==> src/rtl/upsampler_pkg.sv <==
// Shared definitions for the upsampler: FSM encodings, width defaults,
// channel placement and the saturating gain helper.
package upsampler_pkg;

    localparam int DWIDTH_DEF  = 16;
    localparam int DDWIDTH_DEF = 2 * DWIDTH_DEF;

    // Channel index within a sample word, counted from the least significant slice
    localparam int RIGHT_CH = 0;
    localparam int LEFT_CH  = 1;

    localparam logic [1:0] I_IDLE = 2'd0;
    localparam logic [1:0] I_REQ  = 2'd1;
    localparam logic [1:0] I_REL  = 2'd2;

    localparam logic O_WAIT = 1'b0;
    localparam logic O_ACK  = 1'b1;

    // Signed left shift clamped to the signed range of a dw-bit channel.
    // Works at 64 bits so any legal dw + shift combination fits without overflow.
    function automatic logic signed [63:0] sat_shift(
        input logic signed [63:0] ch,
        input int                 shift,
        input int                 dw
    );
        logic signed [63:0] v;
        logic signed [63:0] hi;
        logic signed [63:0] lo;
        logic signed [63:0] res;
        v  = ch <<< shift;
        hi = (64'sd1 <<< (dw - 32'sd1)) - 64'sd1;
        lo = -(64'sd1 <<< (dw - 32'sd1));
        if (v > hi) begin
            res = hi;
        end else if (v < lo) begin
            res = lo;
        end else begin
            res = v;
        end
        return res;
    endfunction

endpackage

==> src/rtl/sample_gain.sv <==
// Combinational per-channel saturating gain; one instance per stereo channel.
module sample_gain
    import upsampler_pkg::*;
#(
    parameter int DWIDTH     = DWIDTH_DEF,
    parameter int GAIN_SHIFT = 0
) (
    input  logic [DWIDTH-1:0] ch,
    output logic [DWIDTH-1:0] y
);

    logic signed [63:0] ext_s;
    logic signed [63:0] sat_s;
    logic               unused_hi_s;

    assign ext_s = 64'(signed'(ch));
    assign sat_s = sat_shift(ext_s, GAIN_SHIFT, DWIDTH);
    assign y     = sat_s[DWIDTH-1:0];
    // Upper bits only carry sign extension after the clamp
    assign unused_hi_s = ^sat_s[63:DWIDTH];

endmodule

==> src/rtl/upsampler.sv <==
// Interpolating front end: fetches stereo samples over req/ack and feeds the
// filter L words per sample (sample then zeros or repeats), one sample prefetched.
module upsampler
    import upsampler_pkg::*;
#(
    parameter int DWIDTH     = DWIDTH_DEF,
    parameter int DDWIDTH    = 2 * DWIDTH,
    parameter int L          = 4,
    parameter int HOLD       = 0,
    parameter int GAIN_SHIFT = 0
) (
    input  logic               clk,
    input  logic               rst,
    output logic               in_req,
    input  logic               in_ack,
    input  logic [DDWIDTH-1:0] in_data,
    input  logic               out_req,
    output logic               out_ack,
    output logic [DDWIDTH-1:0] out_data,
    output logic               starve
);

    localparam int PH_W = (L > 1) ? $clog2(L) : 1;

    logic [1:0]         istate_r;
    logic               ostate_r;
    logic [DDWIDTH-1:0] nxt_r;
    logic               nxt_valid_r;
    logic [DDWIDTH-1:0] cur_r;
    logic [PH_W-1:0]    phase_r;
    logic [DWIDTH-1:0]  gain_left_s;
    logic [DWIDTH-1:0]  gain_right_s;
    logic [DDWIDTH-1:0] gain_word_s;
    logic               cap_s;
    logic               pop_s;

    sample_gain #(
        .DWIDTH     (DWIDTH),
        .GAIN_SHIFT (GAIN_SHIFT)
    ) u_gain_left (
        .ch (in_data[LEFT_CH*DWIDTH +: DWIDTH]),
        .y  (gain_left_s)
    );

    sample_gain #(
        .DWIDTH     (DWIDTH),
        .GAIN_SHIFT (GAIN_SHIFT)
    ) u_gain_right (
        .ch (in_data[RIGHT_CH*DWIDTH +: DWIDTH]),
        .y  (gain_right_s)
    );

    assign gain_word_s = {gain_left_s, gain_right_s};
    assign cap_s = (istate_r == I_REQ) && in_ack;
    assign pop_s = (ostate_r == O_WAIT) && out_req && (phase_r == PH_W'(0)) && nxt_valid_r;

    // Prefetch buffer: filled by a capture, emptied by a phase-0 pop (never both at once)
    always_ff @(posedge clk) begin
        if (rst) begin
            nxt_r       <= {DDWIDTH{1'b0}};
            nxt_valid_r <= 1'b0;
        end else if (cap_s) begin
            nxt_r       <= gain_word_s;
            nxt_valid_r <= 1'b1;
        end else if (pop_s) begin
            nxt_valid_r <= 1'b0;
        end else begin
            nxt_valid_r <= nxt_valid_r;
        end
    end

    // Source-side four-phase master; a lingering ack holds off the next request
    always_ff @(posedge clk) begin
        if (rst) begin
            istate_r <= I_IDLE;
            in_req   <= 1'b0;
        end else begin
            case (istate_r)
                I_IDLE: begin
                    if (!nxt_valid_r && !in_ack) begin
                        in_req   <= 1'b1;
                        istate_r <= I_REQ;
                    end
                end
                I_REQ: begin
                    if (in_ack) begin
                        in_req   <= 1'b0;
                        istate_r <= I_REL;
                    end
                end
                I_REL: begin
                    if (!in_ack) begin
                        istate_r <= I_IDLE;
                    end
                end
                default: begin
                    in_req   <= 1'b0;
                    istate_r <= I_IDLE;
                end
            endcase
        end
    end

    // Filter-side four-phase slave; phase advances when each word handshake completes
    always_ff @(posedge clk) begin
        if (rst) begin
            ostate_r <= O_WAIT;
            out_ack  <= 1'b0;
            out_data <= {DDWIDTH{1'b0}};
            starve   <= 1'b0;
            phase_r  <= {PH_W{1'b0}};
            cur_r    <= {DDWIDTH{1'b0}};
        end else begin
            case (ostate_r)
                O_WAIT: begin
                    if (!out_req) begin
                        starve <= 1'b0;
                    end else if (phase_r != PH_W'(0)) begin
                        out_data <= (HOLD != 0) ? cur_r : {DDWIDTH{1'b0}};
                        out_ack  <= 1'b1;
                        starve   <= 1'b0;
                        ostate_r <= O_ACK;
                    end else if (nxt_valid_r) begin
                        cur_r    <= nxt_r;
                        out_data <= nxt_r;
                        out_ack  <= 1'b1;
                        starve   <= 1'b0;
                        ostate_r <= O_ACK;
                    end else begin
                        starve <= 1'b1;
                    end
                end
                O_ACK: begin
                    starve <= 1'b0;
                    if (!out_req) begin
                        out_ack  <= 1'b0;
                        phase_r  <= (phase_r == PH_W'(L - 1)) ? {PH_W{1'b0}} : phase_r + PH_W'(1);
                        ostate_r <= O_WAIT;
                    end
                end
                default: begin
                    out_ack  <= 1'b0;
                    starve   <= 1'b0;
                    ostate_r <= O_WAIT;
                end
            endcase
        end
    end

endmodule

==> config.mk <==
export PLATFORM = asap7
export DESIGN_NAME = upsampler
export DESIGN_NICKNAME = d
export VERILOG_FILES = /design/src/rtl/upsampler_pkg.sv /design/src/rtl/sample_gain.sv /design/src/rtl/upsampler.sv
export SDC_FILE = /design/constraint.sdc
export NUM_CORES = 1
export LEC_CHECK = 0
export BUFFER_PORTS_ARGS = -buffer_cell BUFx4_ASAP7_75t_R
export CAP_MARGIN = 40
export CORE_UTILIZATION = 60
export CORNER = BC
export CTS_CLUSTER_DIAMETER = 15
export DETAILED_ROUTE_END_ITERATION = 10
export PLACE_DENSITY = 0.86
export SLEW_MARGIN = 25
export SYNTH_ARGS = -nofsm -noshare
export SYNTH_HDL_FRONTEND = slang
export SYNTH_SLANG_ARGS = --single-unit
==> constraint.sdc <==
# times in ps, capacitances in fF
create_clock -name clk -period 274 [get_ports clk]
set_clock_uncertainty 15 [all_clocks]
set_input_delay 27.4 -clock clk [delete_from_list [all_inputs] [get_ports clk]]
set_output_delay 27.4 -clock clk [all_outputs]
set_load 1 [all_outputs]
==> out/qor.json, run 1 <==
{
  "final-hold-violation-count": {"value": 0},
  "clkTransAtPathRegs": {"value": 27, "unit": "ps"},
  "cp.required": {"value": 292, "unit": "ps"},
  "antenna_left": {"value": 0},
  "power_report.internal_total": {"value": 548.5, "unit": "uW"},
  "timing.critical_path.arrival": {"value": 217, "unit": "ps"},
  "worstSetupStartpointType": {"value": "flop"},
  "synth_comb_area_leader": {"value": "compound AO/OA/AOI/OAI gates"},
  "placementRows": {"value": 33},
  "power_frac_clock": {"value": 30.5, "unit": "%"},
  "slew_violations": {"value": 0},
  "critical_path.endpoint_type": {"value": "flop"},
  "m4_length": {"value": 81, "unit": "um"},
  "timing.max_cap.violations": {"value": 0},
  "area_of_the_die": {"value": 122.8, "unit": "um^2"},
  "vias_per_cell": {"value": 6.930},
  "power.net_switching": {"value": 200.9, "unit": "uW"},
  "dieWidth": {"value": 11.08, "unit": "um"},
  "cts_buffers": {"value": 9},
  "final-setup-viol-count": {"value": 0},
  "synth-compound-area-share": {"value": 26.51, "unit": "%"},
  "ys_ff_latch": {"value": 73},
  "synth_fa_ha_area_share": {"value": 0, "unit": "%"},
  "gp_routability_congestion": {"value": 0.5245},
  "p_leak": {"value": 0.03257, "unit": "uW"},
  "multi_input_comb_area": {"value": 21.40, "unit": "um^2"},
  "synth_simple_gate_area_share": {"value": 16.08, "unit": "%"},
  "clkLatencyLatePin": {"value": 46, "unit": "ps"},
  "path_class": {"value": "flop to flop"},
  "cts_root_buffer": {"value": "BUFx2_ASAP7_75t_R"},
  "count_of_synthesis_stage_warnings_from_yosys": {"value": 1},
  "finalNetCount": {"value": 464},
  "tritoncts": {"value": "built"},
  "min-delay-path-class": {"value": "primary input to flop"},
  "result_of_the_run": {"value": "completed"},
  "synthDistinctLibCells": {"value": 21},
  "global_route.usage.total": {"value": 9.271, "unit": "%"},
  "final_layout_size_suffix_gt1_share": {"value": 26.62, "unit": "%"},
  "cts-resized-gates": {"value": 0},
  "place_hpwl": {"value": 601.4, "unit": "um"},
  "max_clock_freq": {"value": 5041, "unit": "MHz"},
  "timing.final.crit_period": {"value": 198.4, "unit": "ps"},
  "clock_sinks": {"value": 73},
  "timing.final.crit_share": {"value": 72.39, "unit": "%"},
  "seq_area_frac_synth": {"value": 43.00, "unit": "%"},
  "hold_ws": {"value": 0.6831, "unit": "ps"},
  "htree_levels": {"value": 3},
  "io-pin-count": {"value": 71},
  "routed_wl": {"value": 911, "unit": "um"},
  "n_fill_cell": {"value": 408},
  "synth_xor_xnor_area_share": {"value": 0.6480, "unit": "%"},
  "drt-m2-wl": {"value": 341, "unit": "um"},
  "drc": {"value": 0},
  "maxSlewHeadroom": {"value": 68.27, "unit": "%"},
  "grt_pass1_vias": {"value": 3382},
  "critical_path.max_fanout": {"value": 23},
  "synthesized_instance_count": {"value": 370},
  "synth.avg_cell_area": {"value": 0.1338, "unit": "um^2"},
  "maxUsedRoutingLayer": {"value": "M5"},
  "power.share.combinational": {"value": 12.6, "unit": "%"},
  "io_buffer_count": {"value": 70},
  "grt_setup_unrepaired": {"value": "false"},
  "power.share.sequential": {"value": 56.9, "unit": "%"},
  "area_delta_synth_final": {"value": 16.79, "unit": "%"},
  "vias": {"value": 3451},
  "largest_buffer_count_on_any_clock_path": {"value": 2},
  "m3_layer_wire_length_in_the_routed_design": {"value": 451, "unit": "um"},
  "synth_nets": {"value": 406},
  "design_power_total": {"value": 749.4, "unit": "uW"},
  "fin_setup_tns": {"value": 0, "unit": "ps"},
  "swShare": {"value": 26.81, "unit": "%"},
  "sequential_cell_area": {"value": 21.29, "unit": "um^2"},
  "wl_per_cell": {"value": 1.829, "unit": "um"},
  "core_region_area": {"value": 80.35, "unit": "um^2"},
  "p_per_area": {"value": 12960, "unit": "nW/um^2"},
  "insertedDiodeCount": {"value": 0},
  "die_height": {"value": 11.08, "unit": "um"},
  "timing_worst_slew_pin_value": {"value": 101.5, "unit": "ps"},
  "power.ir.vdd_worst": {"value": 0.003355, "unit": "V"},
  "grt_pass1_wl": {"value": 1.505, "unit": "mm"},
  "grt_max_degree": {"value": 36},
  "post-cts-setup-buffer-count": {"value": 0},
  "synth.cell_area": {"value": 49.50, "unit": "um^2"},
  "floorplan.initialDensity": {"value": 61.60, "unit": "%"},
  "drt-pass1-iter-count": {"value": 4},
  "grt_overflow_total": {"value": 0},
  "cts_hold_buffers": {"value": 3},
  "initialDrtViolationCount": {"value": 76}
}
## power groups by stage
stage / sequential [uW] / clock (uW) / combinational, uW
after floorplan: 441 / 0 / 72.2
after global placement: 442 / 0 / 90.0
after detailed placement: 442 / 0 / 92.2
after CTS: 426 / 229 / 93.3
after global routing: 427 / 240 / 99.0
final: 426 / 228 / 94.8
## cell usage after synthesis (all sizes together)
cell type / number / area [um^2]
AOI211: 32 / 5.599
NAND3: 1 / 0.2916
AND4: 32 / 3.266
AND2: 5 / 0.4374
XOR2: 2 / 0.3208
AND3: 3 / 0.2624
OR4: 32 / 3.266
OR3: 3 / 0.2624
DFFHQN: 73 / 21.29
AOI21: 33 / 3.849
OA211: 2 / 0.2333
AO21: 32 / 2.799
NAND2: 2 / 0.1750
BUF: 38 / 3.558
OAI21: 2 / 0.2333
OA21: 4 / 0.4082
INV: 74 / 3.251
## flip-flops by register name, summed over array words and instances, names as in the netlist
name	flops
nxt_r	32
out_data	32
out_ack	1
ostate_r	1
nxt_valid_r	1
in_req	1
phase_r	2
istate_r	2
starve	1
## metal layers
layer  global-route usage [%]  vias up
M1                          -     1389
M2                      20.90     1780
M3                      18.47      230
M4                      2.694       52
M5                      3.208        0
M6                          0        0
M7                          0        -
## worst paths after layout
kind	start	endpoint	slack (ps)	cells past startpoint
worst min-delay path	in_data[24]	nxt_r[24]	0.7	4
worst max register to register	phase_r[0]	out_data[11]	76	4
worst min register to register	nxt_r[21]	nxt_r[21]	25	1
worst max-delay path	phase_r[0]	out_data[11]	76	4
## logic make-up after synthesis
family	count (synthesis)
buffers and inverters	112
XOR/XNOR	2
flip-flops	73
AO/OA/AOI/OAI	105
AND/OR/NAND/NOR	78
## cells in the final DEF, fill, tap and decap left out
cell | Yosys | layout
INVx1_ASAP7_75t_R | 73 | 73
DFFHQNx1_ASAP7_75t_R | 73 | 73
BUFx4_ASAP7_75t_R | 0 | 70
AOI21x1_ASAP7_75t_R | 33 | 33
AO21x1_ASAP7_75t_R | 32 | 32
OR4x1_ASAP7_75t_R | 32 | 32
AND4x1_ASAP7_75t_R | 32 | 32
AOI211x1_ASAP7_75t_R | 32 | 32
BUFx2_ASAP7_75t_R | 28 | 18
BUFx3_ASAP7_75t_R | 5 | 6
AND2x2_ASAP7_75t_R | 5 | 5
OA21x2_ASAP7_75t_R | 4 | 4
OR3x1_ASAP7_75t_R | 3 | 3
AND3x1_ASAP7_75t_R | 3 | 3
NAND2x1_ASAP7_75t_R | 2 | 2
OAI21x1_ASAP7_75t_R | 2 | 2
OA211x2_ASAP7_75t_R | 2 | 2
XOR2x2_ASAP7_75t_R | 2 | 2
INVx3_ASAP7_75t_R | 0 | 2
NAND3x2_ASAP7_75t_R | 1 | 1
INVx2_ASAP7_75t_R | 1 | 1
BUFx12_ASAP7_75t_R | 0 | 1
BUFx4f_ASAP7_75t_R | 0 | 1
BUFx16f_ASAP7_75t_R | 0 | 1
BUFx6f_ASAP7_75t_R | 2 | 1
## per-stage QoR
stage	instances	area (um^2)	setup WS [ps]	util (%)
floorplan	370	49.50	111.0	-
global placement	475	55.68	81.21	69.30
detailed placement	476	56.00	77.36	69.70
CTS	494	57.52	78.04	71.58
global route	498	57.81	71.58	71.95
finish	498	57.81	75.64	71.95
## worst max-delay path, stage by stage (launching register included)
cell	delay, ps
DFFHQNx1_ASAP7_75t_R	57
NAND2x1_ASAP7_75t_R	31
BUFx3_ASAP7_75t_R	37
OR4x1_ASAP7_75t_R	32
AOI21x1_ASAP7_75t_R	10
## cell type report
class / instances / area share [%]
sequential: 73 / 36.82
tap: 66 / 3.329
timing repair buffer: 85 / 14.96
inverter: 74 / 5.624
multi-input combinational: 185 / 37.02
clock inverter: 2 / 0.2522
clock buffer: 13 / 1.992
Note: power is estimated with default switching activity, not from simulation.
==> run 2, diff against run 1 <==
--- a/config.mk
+++ b/config.mk
@@ -5,13 +5,14 @@
 export SDC_FILE = /design/constraint.sdc
 export NUM_CORES = 1
 export LEC_CHECK = 0
+export ABC_AREA = 1
 export BUFFER_PORTS_ARGS = -buffer_cell BUFx4_ASAP7_75t_R
 export CAP_MARGIN = 40
-export CORE_UTILIZATION = 60
+export CORE_UTILIZATION = 51
 export CORNER = BC
 export CTS_CLUSTER_DIAMETER = 15
 export DETAILED_ROUTE_END_ITERATION = 10
-export PLACE_DENSITY = 0.86
+export PLACE_DENSITY = 0.78
 export SLEW_MARGIN = 25
 export SYNTH_ARGS = -nofsm -noshare
 export SYNTH_HDL_FRONTEND = slang
==> constraint.sdc (replaced) <==
# times in ps, capacitances in fF
create_clock -name clk -period 166 [get_ports clk]
set_clock_uncertainty 15 [all_clocks]
set_input_delay 16.6 -clock clk [delete_from_list [all_inputs] [get_ports clk]]
set_output_delay 16.6 -clock clk [all_outputs]
set_load 1 [all_outputs]
==> run 2 against run 1 <==
Synthesized cell count increased by 8.4%. Final cell count increased by 33%. Register-to-register slack got worse by 72 ps. Maximum frequency increased by 22%. Sequential share of layout area decreased by 7.8 points. Die area increased by 23%. First-iteration DRC count increased by 24%. Synthesized area increased by 8.8%. Critical path type unchanged. Critical endpoint is now nxt_r[1]. Largest cell class unchanged.
==> out/qor.json, run 2 <==
{
  "result_of_the_run": {"value": "completed", "change": "unchanged"},
  "insertedDiodeCount": {"value": 0, "change": "unchanged"},
  "cts_root_buffer": {"value": "BUFx2_ASAP7_75t_R", "change": "unchanged"},
  "place_hpwl": {"value": 704.3, "unit": "um", "change": "was 601.4 um"},
  "vias": {"value": 4135, "change": "was 3451"},
  "core_util_final": {"value": 71.99, "unit": "%", "change": "was 71.95%"},
  "tritoncts": {"value": "built", "change": "unchanged"},
  "initialDrtViolationCount": {"value": 94, "change": "was 76"},
  "dieWidth": {"value": 12.28, "unit": "um", "change": "was 11.08 um"},
  "grt_pass1_vias": {"value": 3994, "change": "was 3382"},
  "routed_wl": {"value": 1.141, "unit": "mm", "change": "was 911 um"},
  "cp.required": {"value": 188, "unit": "ps", "change": "was 292 ps"},
  "synth.top_cell.area_share": {"value": 39.53, "unit": "%", "change": "was 43.00%"},
  "timing_worst_slew_pin_value": {"value": 69.24, "unit": "ps", "change": "was 101.5 ps"},
  "crit_path_end": {"value": "nxt_r[1]", "change": "was out_data[11]"},
  "max_clock_freq": {"value": 6150, "unit": "MHz", "change": "was 5041 MHz"},
  "final_common_cell": {"value": "BUFx2_ASAP7_75t_R"},
  "drt-pass1-iter-count": {"value": 3, "change": "was 4"},
  "grt_setup_unrepaired": {"value": "false", "change": "unchanged"},
  "synthMostInstantiatedCell": {"value": "DFFHQNx1_ASAP7_75t_R"},
  "antenna_left": {"value": 0, "change": "unchanged"},
  "final-setup-viol-count": {"value": 0, "change": "unchanged"},
  "htree_levels": {"value": 3, "change": "unchanged"},
  "ys_ff_latch": {"value": 73, "change": "unchanged"},
  "synthDistinctLibCells": {"value": 20, "change": "was 21"},
  "global_route.usage.total": {"value": 9.597, "unit": "%", "change": "was 9.271%"},
  "r2r-start": {"value": "istate_r[0]", "change": "was phase_r[0]"},
  "io_buffer_count": {"value": 70, "change": "unchanged"},
  "placementRows": {"value": 37, "change": "was 33"},
  "yosys_most_used_dff": {"value": "DFFHQNx1_ASAP7_75t_R", "change": "unchanged"},
  "final-hold-violation-count": {"value": 0, "change": "unchanged"},
  "highest_count_cells_in_the_layout_ignoring_fill_and_taps": {"value": "BUFx2_ASAP7_75t_R, DFFHQNx1_ASAP7_75t_R, BUFx4_ASAP7_75t_R", "change": "was INVx1_ASAP7_75t_R, DFFHQNx1_ASAP7_75t_R, BUFx4_ASAP7_75t_R"},
  "timing.critical_path.arrival": {"value": 184, "unit": "ps", "change": "was 217 ps"},
  "core_region_area": {"value": 102.0, "unit": "um^2", "change": "was 80.35 um^2"},
  "grt_overflow_total": {"value": 0, "change": "unchanged"},
  "multi_input_comb_area": {"value": 27.64, "unit": "um^2", "change": "was 21.40 um^2"},
  "path_class": {"value": "flop to flop", "change": "unchanged"},
  "timing.max_cap.violations": {"value": 0, "change": "unchanged"},
  "largest_buffer_count_on_any_clock_path": {"value": 2, "change": "unchanged"},
  "area_of_the_die": {"value": 150.7, "unit": "um^2", "change": "was 122.8 um^2"},
  "grt_pass1_wl": {"value": 1.884, "unit": "mm", "change": "was 1.505 mm"},
  "timing.final.crit_share": {"value": 97.96, "unit": "%", "change": "was 72.39%"},
  "synthTopCellsByArea": {"value": "DFFHQNx1_ASAP7_75t_R, AOI21x1_ASAP7_75t_R, NAND3x1_ASAP7_75t_R", "change": "was DFFHQNx1_ASAP7_75t_R, AOI211x1_ASAP7_75t_R, AOI21x1_ASAP7_75t_R"},
  "n_fill_cell": {"value": 468, "change": "was 408"},
  "p_per_area": {"value": 19920, "unit": "nW/um^2", "change": "was 12960 nW/um^2"},
  "synth.avg_cell_area": {"value": 0.1343, "unit": "um^2", "change": "was 0.1338 um^2"},
  "timing.final.crit_period": {"value": 162.6, "unit": "ps", "change": "was 198.4 ps"},
  "critical_path.max_fanout": {"value": 17, "change": "was 23"},
  "vias_per_cell": {"value": 6.265, "change": "was 6.930"},
  "seq_area_frac_synth": {"value": 39.53, "unit": "%", "change": "was 43.00%"},
  "p_leak": {"value": 0.04676, "unit": "uW", "change": "was 0.03257 uW"},
  "largest_registers": {"value": "nxt_r x32, out_data x32", "change": "unchanged"},
  "async_flop_share": {"value": 0, "unit": "%", "change": "unchanged"},
  "min-delay-path-class": {"value": "primary input to flop", "change": "unchanged"},
  "critical_path.endpoint_type": {"value": "flop", "change": "unchanged"},
  "fin_setup_tns": {"value": 0, "unit": "ps", "change": "unchanged"},
  "die_height": {"value": 12.28, "unit": "um", "change": "was 11.08 um"},
  "slew_violations": {"value": 0, "change": "unchanged"},
  "r2r_setup_slack": {"value": 3, "unit": "ps", "change": "was 76 ps"},
  "grt_max_degree": {"value": 23, "change": "was 36"},
  "synthesized_instance_count": {"value": 401, "change": "was 370"},
  "netlist.top_cell.by_area": {"value": "DFFHQNx1_ASAP7_75t_R", "change": "unchanged"},
  "gp_routability_congestion": {"value": 0.5128, "change": "was 0.5245"},
  "maxSlewHeadroom": {"value": 78.36, "unit": "%", "change": "was 68.27%"},
  "worstSetupStartpointType": {"value": "flop", "change": "unchanged"},
  "finalNetCount": {"value": 617, "change": "was 464"},
  "wl_per_cell": {"value": 1.729, "unit": "um", "change": "was 1.829 um"},
  "regToRegEndpoint": {"value": "nxt_r[1]", "change": "was out_data[11]"},
  "synth_nets": {"value": 437, "change": "was 406"},
  "count_of_synthesis_stage_warnings_from_yosys": {"value": 1, "change": "unchanged"},
  "io-pin-count": {"value": 71, "change": "unchanged"},
  "final_layout_size_suffix_gt1_share": {"value": 39.59, "unit": "%", "change": "was 26.62%"},
  "clock_sinks": {"value": 73, "change": "unchanged"},
  "netlist_top_cells_count": {"value": "DFFHQNx1_ASAP7_75t_R, AOI21x1_ASAP7_75t_R, INVx1_ASAP7_75t_R", "change": "was DFFHQNx1_ASAP7_75t_R, INVx1_ASAP7_75t_R, AOI21x1_ASAP7_75t_R"},
  "area_delta_synth_final": {"value": 36.31, "unit": "%", "change": "was 16.79%"},
  "power.ir.vdd_worst": {"value": 0.009684, "unit": "V", "change": "was 0.003355 V"},
  "cts_buffers": {"value": 9, "change": "unchanged"},
  "clkTransAtPathRegs": {"value": 28, "unit": "ps", "change": "was 27 ps"},
  "synth.cell_area": {"value": 53.84, "unit": "um^2", "change": "was 49.50 um^2"},
  "crit_path_start": {"value": "istate_r[0]", "change": "was phase_r[0]"},
  "floorplan.initialDensity": {"value": 52.81, "unit": "%", "change": "was 61.60%"},
  "clkLatencyLatePin": {"value": 47, "unit": "ps", "change": "was 46 ps"},
  "drc": {"value": 0, "change": "unchanged"},
  "sequential_cell_area": {"value": 21.32, "unit": "um^2", "change": "was 21.29 um^2"},
  "rr_worst_depth": {"value": 5, "change": "was 4"}
}
## run 2: cell types whose count changed after synthesis, moves of 32 or more
cell	change
AND4x1_ASAP7_75t_R	-32
NAND3x1_ASAP7_75t_R	+32
OAI21x1_ASAP7_75t_R	+34
AOI21x1_ASAP7_75t_R	+34
NOR2x1_ASAP7_75t_R	+37
AOI211x1_ASAP7_75t_R	-32
## run 2: critical path, cell delays in order (launching register included)
cell	delay [ps]
DFFHQNx1_ASAP7_75t_R	46
BUFx3_ASAP7_75t_R	16
NOR2x1_ASAP7_75t_R	18
BUFx6f_ASAP7_75t_R	24
AO21x1_ASAP7_75t_R	21
AOI21x1_ASAP7_75t_R	9
## run 2: logic make-up after synthesis
group	share of synthesized area (%)
compound gates	28.32
simple gates	22.99
buf+inv	9.152
flops	39.53
## run 2: metrics by stage
stage          instances  area, um^2  worst slack [ps]  hold slack [ps]  total power (uW)
2_1_floorplan        401       53.87           -0.4801            6.337             855.4
3_3_place_gp         539       63.69             9.512            24.55             915.0
3_5_place_dp         539       63.69             8.747            24.84             916.3
4_1_cts              659       73.21             3.321            1.746              1458
5_1_grt              660       73.40            0.5718            1.341              1493
6_report             660       73.40             3.389            3.711              1462
## run 2: timing repair
action | 4_1_cts | 5_1_grt
setup endpoints to repair | 0 | 14
hold buffers | 104 | 0
setup buffers | 0 | 1
endpoints found under the hold margin | 43 | 0
gates resized for setup | 0 | 3
## run 2: area by class of cell
class | instances | share of cell area (%)
Multi-Input combinational cell | 250 | 37.66
Sequential cell | 73 | 29.04
Timing Repair Buffer | 204 | 25.11
Tap cell | 74 | 2.940
Inverter | 43 | 2.602
Clock buffer | 14 | 2.443
Clock inverter | 2 | 0.1986
## run 2: report_power, final
group          internal, uW  leakage, uW  switching, uW  total (uW)
Combinational           123       0.0331            136         259
Sequential              679       0.0121           9.31         689
Clock                   269      0.00158            246         514
Total                  1070       0.0468            391        1460
## run 2: how the worst min path moves through the flow
stage	start	to	depth (start not counted)
3_5_place_dp	in_data[6]	nxt_r[6]	3
6_report	out_req	phase_r[0]	5
3_3_place_gp	in_data[6]	nxt_r[6]	3
5_1_grt	out_req	phase_r[0]	5
4_1_cts	out_req	phase_r[0]	5
2_1_floorplan	in_data[14]	nxt_r[14]	2
## run 2: per-layer routing
metal	routed length (um)	vias up	part of all wire (%)	GRT usage, %
M7	0	-	0	0
M6	0	0	0	0
M5	36	0	3.2	2.584
M4	116	41	10	3.191
M3	575	213	50	19.72
M2	412	2214	36	21.24
M1	-	1667	-	-
==> run 3, diff against run 2 <==
--- a/config.mk
+++ b/config.mk
@@ -5,7 +5,6 @@
 export SDC_FILE = /design/constraint.sdc
 export NUM_CORES = 1
 export LEC_CHECK = 0
-export ABC_AREA = 1
 export BUFFER_PORTS_ARGS = -buffer_cell BUFx4_ASAP7_75t_R
 export CAP_MARGIN = 40
 export CORE_UTILIZATION = 51
==> run 3 against run 2 <==
Count of clock-buffer cells in the layout up 1. Sequential cell count unchanged. Critical endpoint is now out_data[1]. Hold slack worse by 0.31 ps. Setup slack better by 1.9 ps. Largest power group unchanged. Sequential power up 2%.
==> out/qor.json, run 3 (same netlist as run 1, synthesis figures left out) <==
{
  "result_of_the_run": {"value": "completed", "change": "unchanged"},
  "grt_setup_unrepaired": {"value": "false", "change": "unchanged"},
  "insertedDiodeCount": {"value": 0, "change": "unchanged"},
  "final_layout_size_suffix_gt1_share": {"value": 34.24, "unit": "%", "change": "was 39.59%"},
  "design_power_total": {"value": 1227, "unit": "uW", "change": "was 1462 uW"},
  "timing.final.crit_share": {"value": 96.84, "unit": "%", "change": "was 97.96%"},
  "finalNetCount": {"value": 511, "change": "was 617"},
  "final_common_cell": {"value": "INVx1_ASAP7_75t_R", "change": "was BUFx2_ASAP7_75t_R"},
  "tritoncts": {"value": "built", "change": "unchanged"},
  "placementRows": {"value": 36, "change": "was 37"},
  "timing_worst_slew_pin_value": {"value": 73.66, "unit": "ps", "change": "was 69.24 ps"},
  "cts_root_buffer": {"value": "BUFx2_ASAP7_75t_R", "change": "unchanged"},
  "clock_sinks": {"value": 73, "change": "unchanged"},
  "worstSetupStartpointType": {"value": "flop", "change": "unchanged"},
  "final_setup_slack_of_the_worst_path": {"value": 5.241, "unit": "ps", "change": "was 3.389 ps"},
  "power.ir.vdd_worst": {"value": 0.007125, "unit": "V", "change": "was 0.009684 V"},
  "grt_overflow_total": {"value": 0, "change": "unchanged"},
  "n_fill_cell": {"value": 512, "change": "was 468"},
  "area_of_the_die": {"value": 140.4, "unit": "um^2", "change": "was 150.7 um^2"},
  "final-setup-viol-count": {"value": 0, "change": "unchanged"},
  "antenna_left": {"value": 0, "change": "unchanged"},
  "timing.final.crit_period": {"value": 160.8, "unit": "ps", "change": "was 162.6 ps"},
  "grt_max_degree": {"value": 36, "change": "was 23"},
  "p_per_area": {"value": 19900, "unit": "nW/um^2", "change": "was 19920 nW/um^2"},
  "vias_per_cell": {"value": 6.719, "change": "was 6.265"},
  "clkLatencyLatePin": {"value": 46, "unit": "ps", "change": "was 47 ps"},
  "global_route.usage.total": {"value": 8.968, "unit": "%", "change": "was 9.597%"},
  "initialDrtViolationCount": {"value": 138, "change": "was 94"},
  "timing.max_cap.violations": {"value": 0, "change": "unchanged"},
  "floorplan.initialDensity": {"value": 52.10, "unit": "%", "change": "was 52.81%"},
  "slew_violations": {"value": 0, "change": "unchanged"},
  "fin_setup_tns": {"value": 0, "unit": "ps", "change": "unchanged"},
  "htree_levels": {"value": 3, "change": "unchanged"},
  "timing.critical_path.arrival": {"value": 179, "unit": "ps", "change": "was 184 ps"},
  "dieWidth": {"value": 11.85, "unit": "um", "change": "was 12.28 um"},
  "gp_routability_congestion": {"value": 0.5084, "change": "was 0.5128"},
  "place_hpwl": {"value": 648.8, "unit": "um", "change": "was 704.3 um"},
  "vias": {"value": 3702, "change": "was 4135"},
  "wl_per_cell": {"value": 1.762, "unit": "um", "change": "was 1.729 um"},
  "core_region_area": {"value": 95.00, "unit": "um^2", "change": "was 102.0 um^2"},
  "core_util_final": {"value": 64.89, "unit": "%", "change": "was 71.99%"},
  "largest_registers": {"value": "nxt_r x32, out_data x32", "change": "unchanged"},
  "io-pin-count": {"value": 71, "change": "unchanged"},
  "cts_buffers": {"value": 9, "change": "unchanged"},
  "clkTransAtPathRegs": {"value": 26, "unit": "ps", "change": "was 28 ps"},
  "critical_path.endpoint_type": {"value": "flop", "change": "unchanged"},
  "max_clock_freq": {"value": 6220, "unit": "MHz", "change": "was 6150 MHz"},
  "final-hold-violation-count": {"value": 0, "change": "unchanged"},
  "area_delta_synth_final": {"value": 24.54, "unit": "%", "change": "was 36.31%"},
  "drc": {"value": 0, "change": "unchanged"},
  "cp.required": {"value": 184, "unit": "ps", "change": "was 188 ps"},
  "io_buffer_count": {"value": 70, "change": "unchanged"},
  "min-delay-path-class": {"value": "primary input to flop", "change": "unchanged"},
  "hold_ws": {"value": 3.402, "unit": "ps", "change": "was 3.711 ps"},
  "largest_buffer_count_on_any_clock_path": {"value": 2, "change": "unchanged"},
  "highest_count_cells_in_the_layout_ignoring_fill_and_taps": {"value": "INVx1_ASAP7_75t_R, DFFHQNx1_ASAP7_75t_R, BUFx4_ASAP7_75t_R", "change": "was BUFx2_ASAP7_75t_R, DFFHQNx1_ASAP7_75t_R, BUFx4_ASAP7_75t_R"},
  "path_class": {"value": "flop to flop", "change": "unchanged"},
  "die_height": {"value": 11.85, "unit": "um", "change": "was 12.28 um"},
  "drt-pass1-iter-count": {"value": 4, "change": "was 3"},
  "p_leak": {"value": 0.03559, "unit": "uW", "change": "was 0.04676 uW"},
  "maxSlewHeadroom": {"value": 76.98, "unit": "%", "change": "was 78.36%"},
  "routed_wl": {"value": 971, "unit": "um", "change": "was 1.141 mm"},
  "preCtsSetupSlack": {"value": 6.160, "unit": "ps", "change": "was 8.747 ps"},
  "critical_path.max_fanout": {"value": 20, "change": "was 17"},
  "grt_pass1_wl": {"value": 1.629, "unit": "mm", "change": "was 1.884 mm"},
  "grt_pass1_vias": {"value": 3584, "change": "was 3994"}
}
[run 3: changes by cell type in the layout (fill, tap and decap cells not counted), sizes merged, moves of 2 or more]
cell / change
XOR2: +2
NAND3: -32
INV: +29
NAND2: -32
OR3: +3
AOI21: -34
NOR2: -38
OR4: +31
OA21: +2
BUF: -71
AOI211: +32
AND2: +4
OAI21: -34
AND4: +32
[run 3: power breakdown]
part | internal (uW) | switching, uW | leakage (uW)
Sequential | 688 | 14.7 | 0.0121
Combinational | 89.1 | 94.8 | 0.0228
Clock | 124 | 216 | 0.000696
[run 3: routing by layer]
metal  routed length (um)  up-vias  track usage, %
M1                      -     1483               -
M2                    371     1969           19.97
M3                    475      198           17.47
M4                     72       52           2.413
M5                     51        0           4.157
M6                      0        0               0
M7                      0        -               0
[run 3: timing repair]
| action | in CTS | in global routing |
|---|---|---|
| hold endpoints to repair | 73 | 0 |
| setup buffers | 0 | 0 |
| hold buffers | 41 | 0 |
| setup endpoints to repair | 0 | 20 |
| gates resized for setup | 0 | 2 |
[run 3: final cells by class]
class | count | area [um^2] | area share [%]
flip-flops and latches | 73 | 21.32 | 34.58
multi-input cells | 185 | 21.40 | 34.72
clock buffers | 15 | 1.137 | 1.845
repair buffers | 132 | 12.44 | 20.17
well taps | 72 | 2.100 | 3.406
inverters | 74 | 3.251 | 5.274
[run 3: worst max-delay path, stage by stage (launching register included)]
cell and delay [ps]:
DFFHQNx2_ASAP7_75t_R 52, NAND2x1_ASAP7_75t_R 16, BUFx6f_ASAP7_75t_R 22, OR4x1_ASAP7_75t_R 30, AOI21x1_ASAP7_75t_R 9
[run 3: final timing paths]
| check | slack, ps | from | to | depth (start not counted) |
|---|---|---|---|---|
| worst min register to register | 25 | nxt_r[12] | nxt_r[12] | 1 |
| worst max-delay path | 5 | phase_r[0] | out_data[1] | 4 |
| worst max register to register | 5 | phase_r[0] | out_data[1] | 4 |
| worst min-delay path | 3 | in_data[19] | nxt_r[19] | 5 |
[run 3: metrics by stage]
step,std cells,instance area (um^2)
finish,551,61.64
detailed placement,495,57.49
global route,551,61.64
floorplan,370,49.50
CTS,551,61.62
global placement,495,57.49
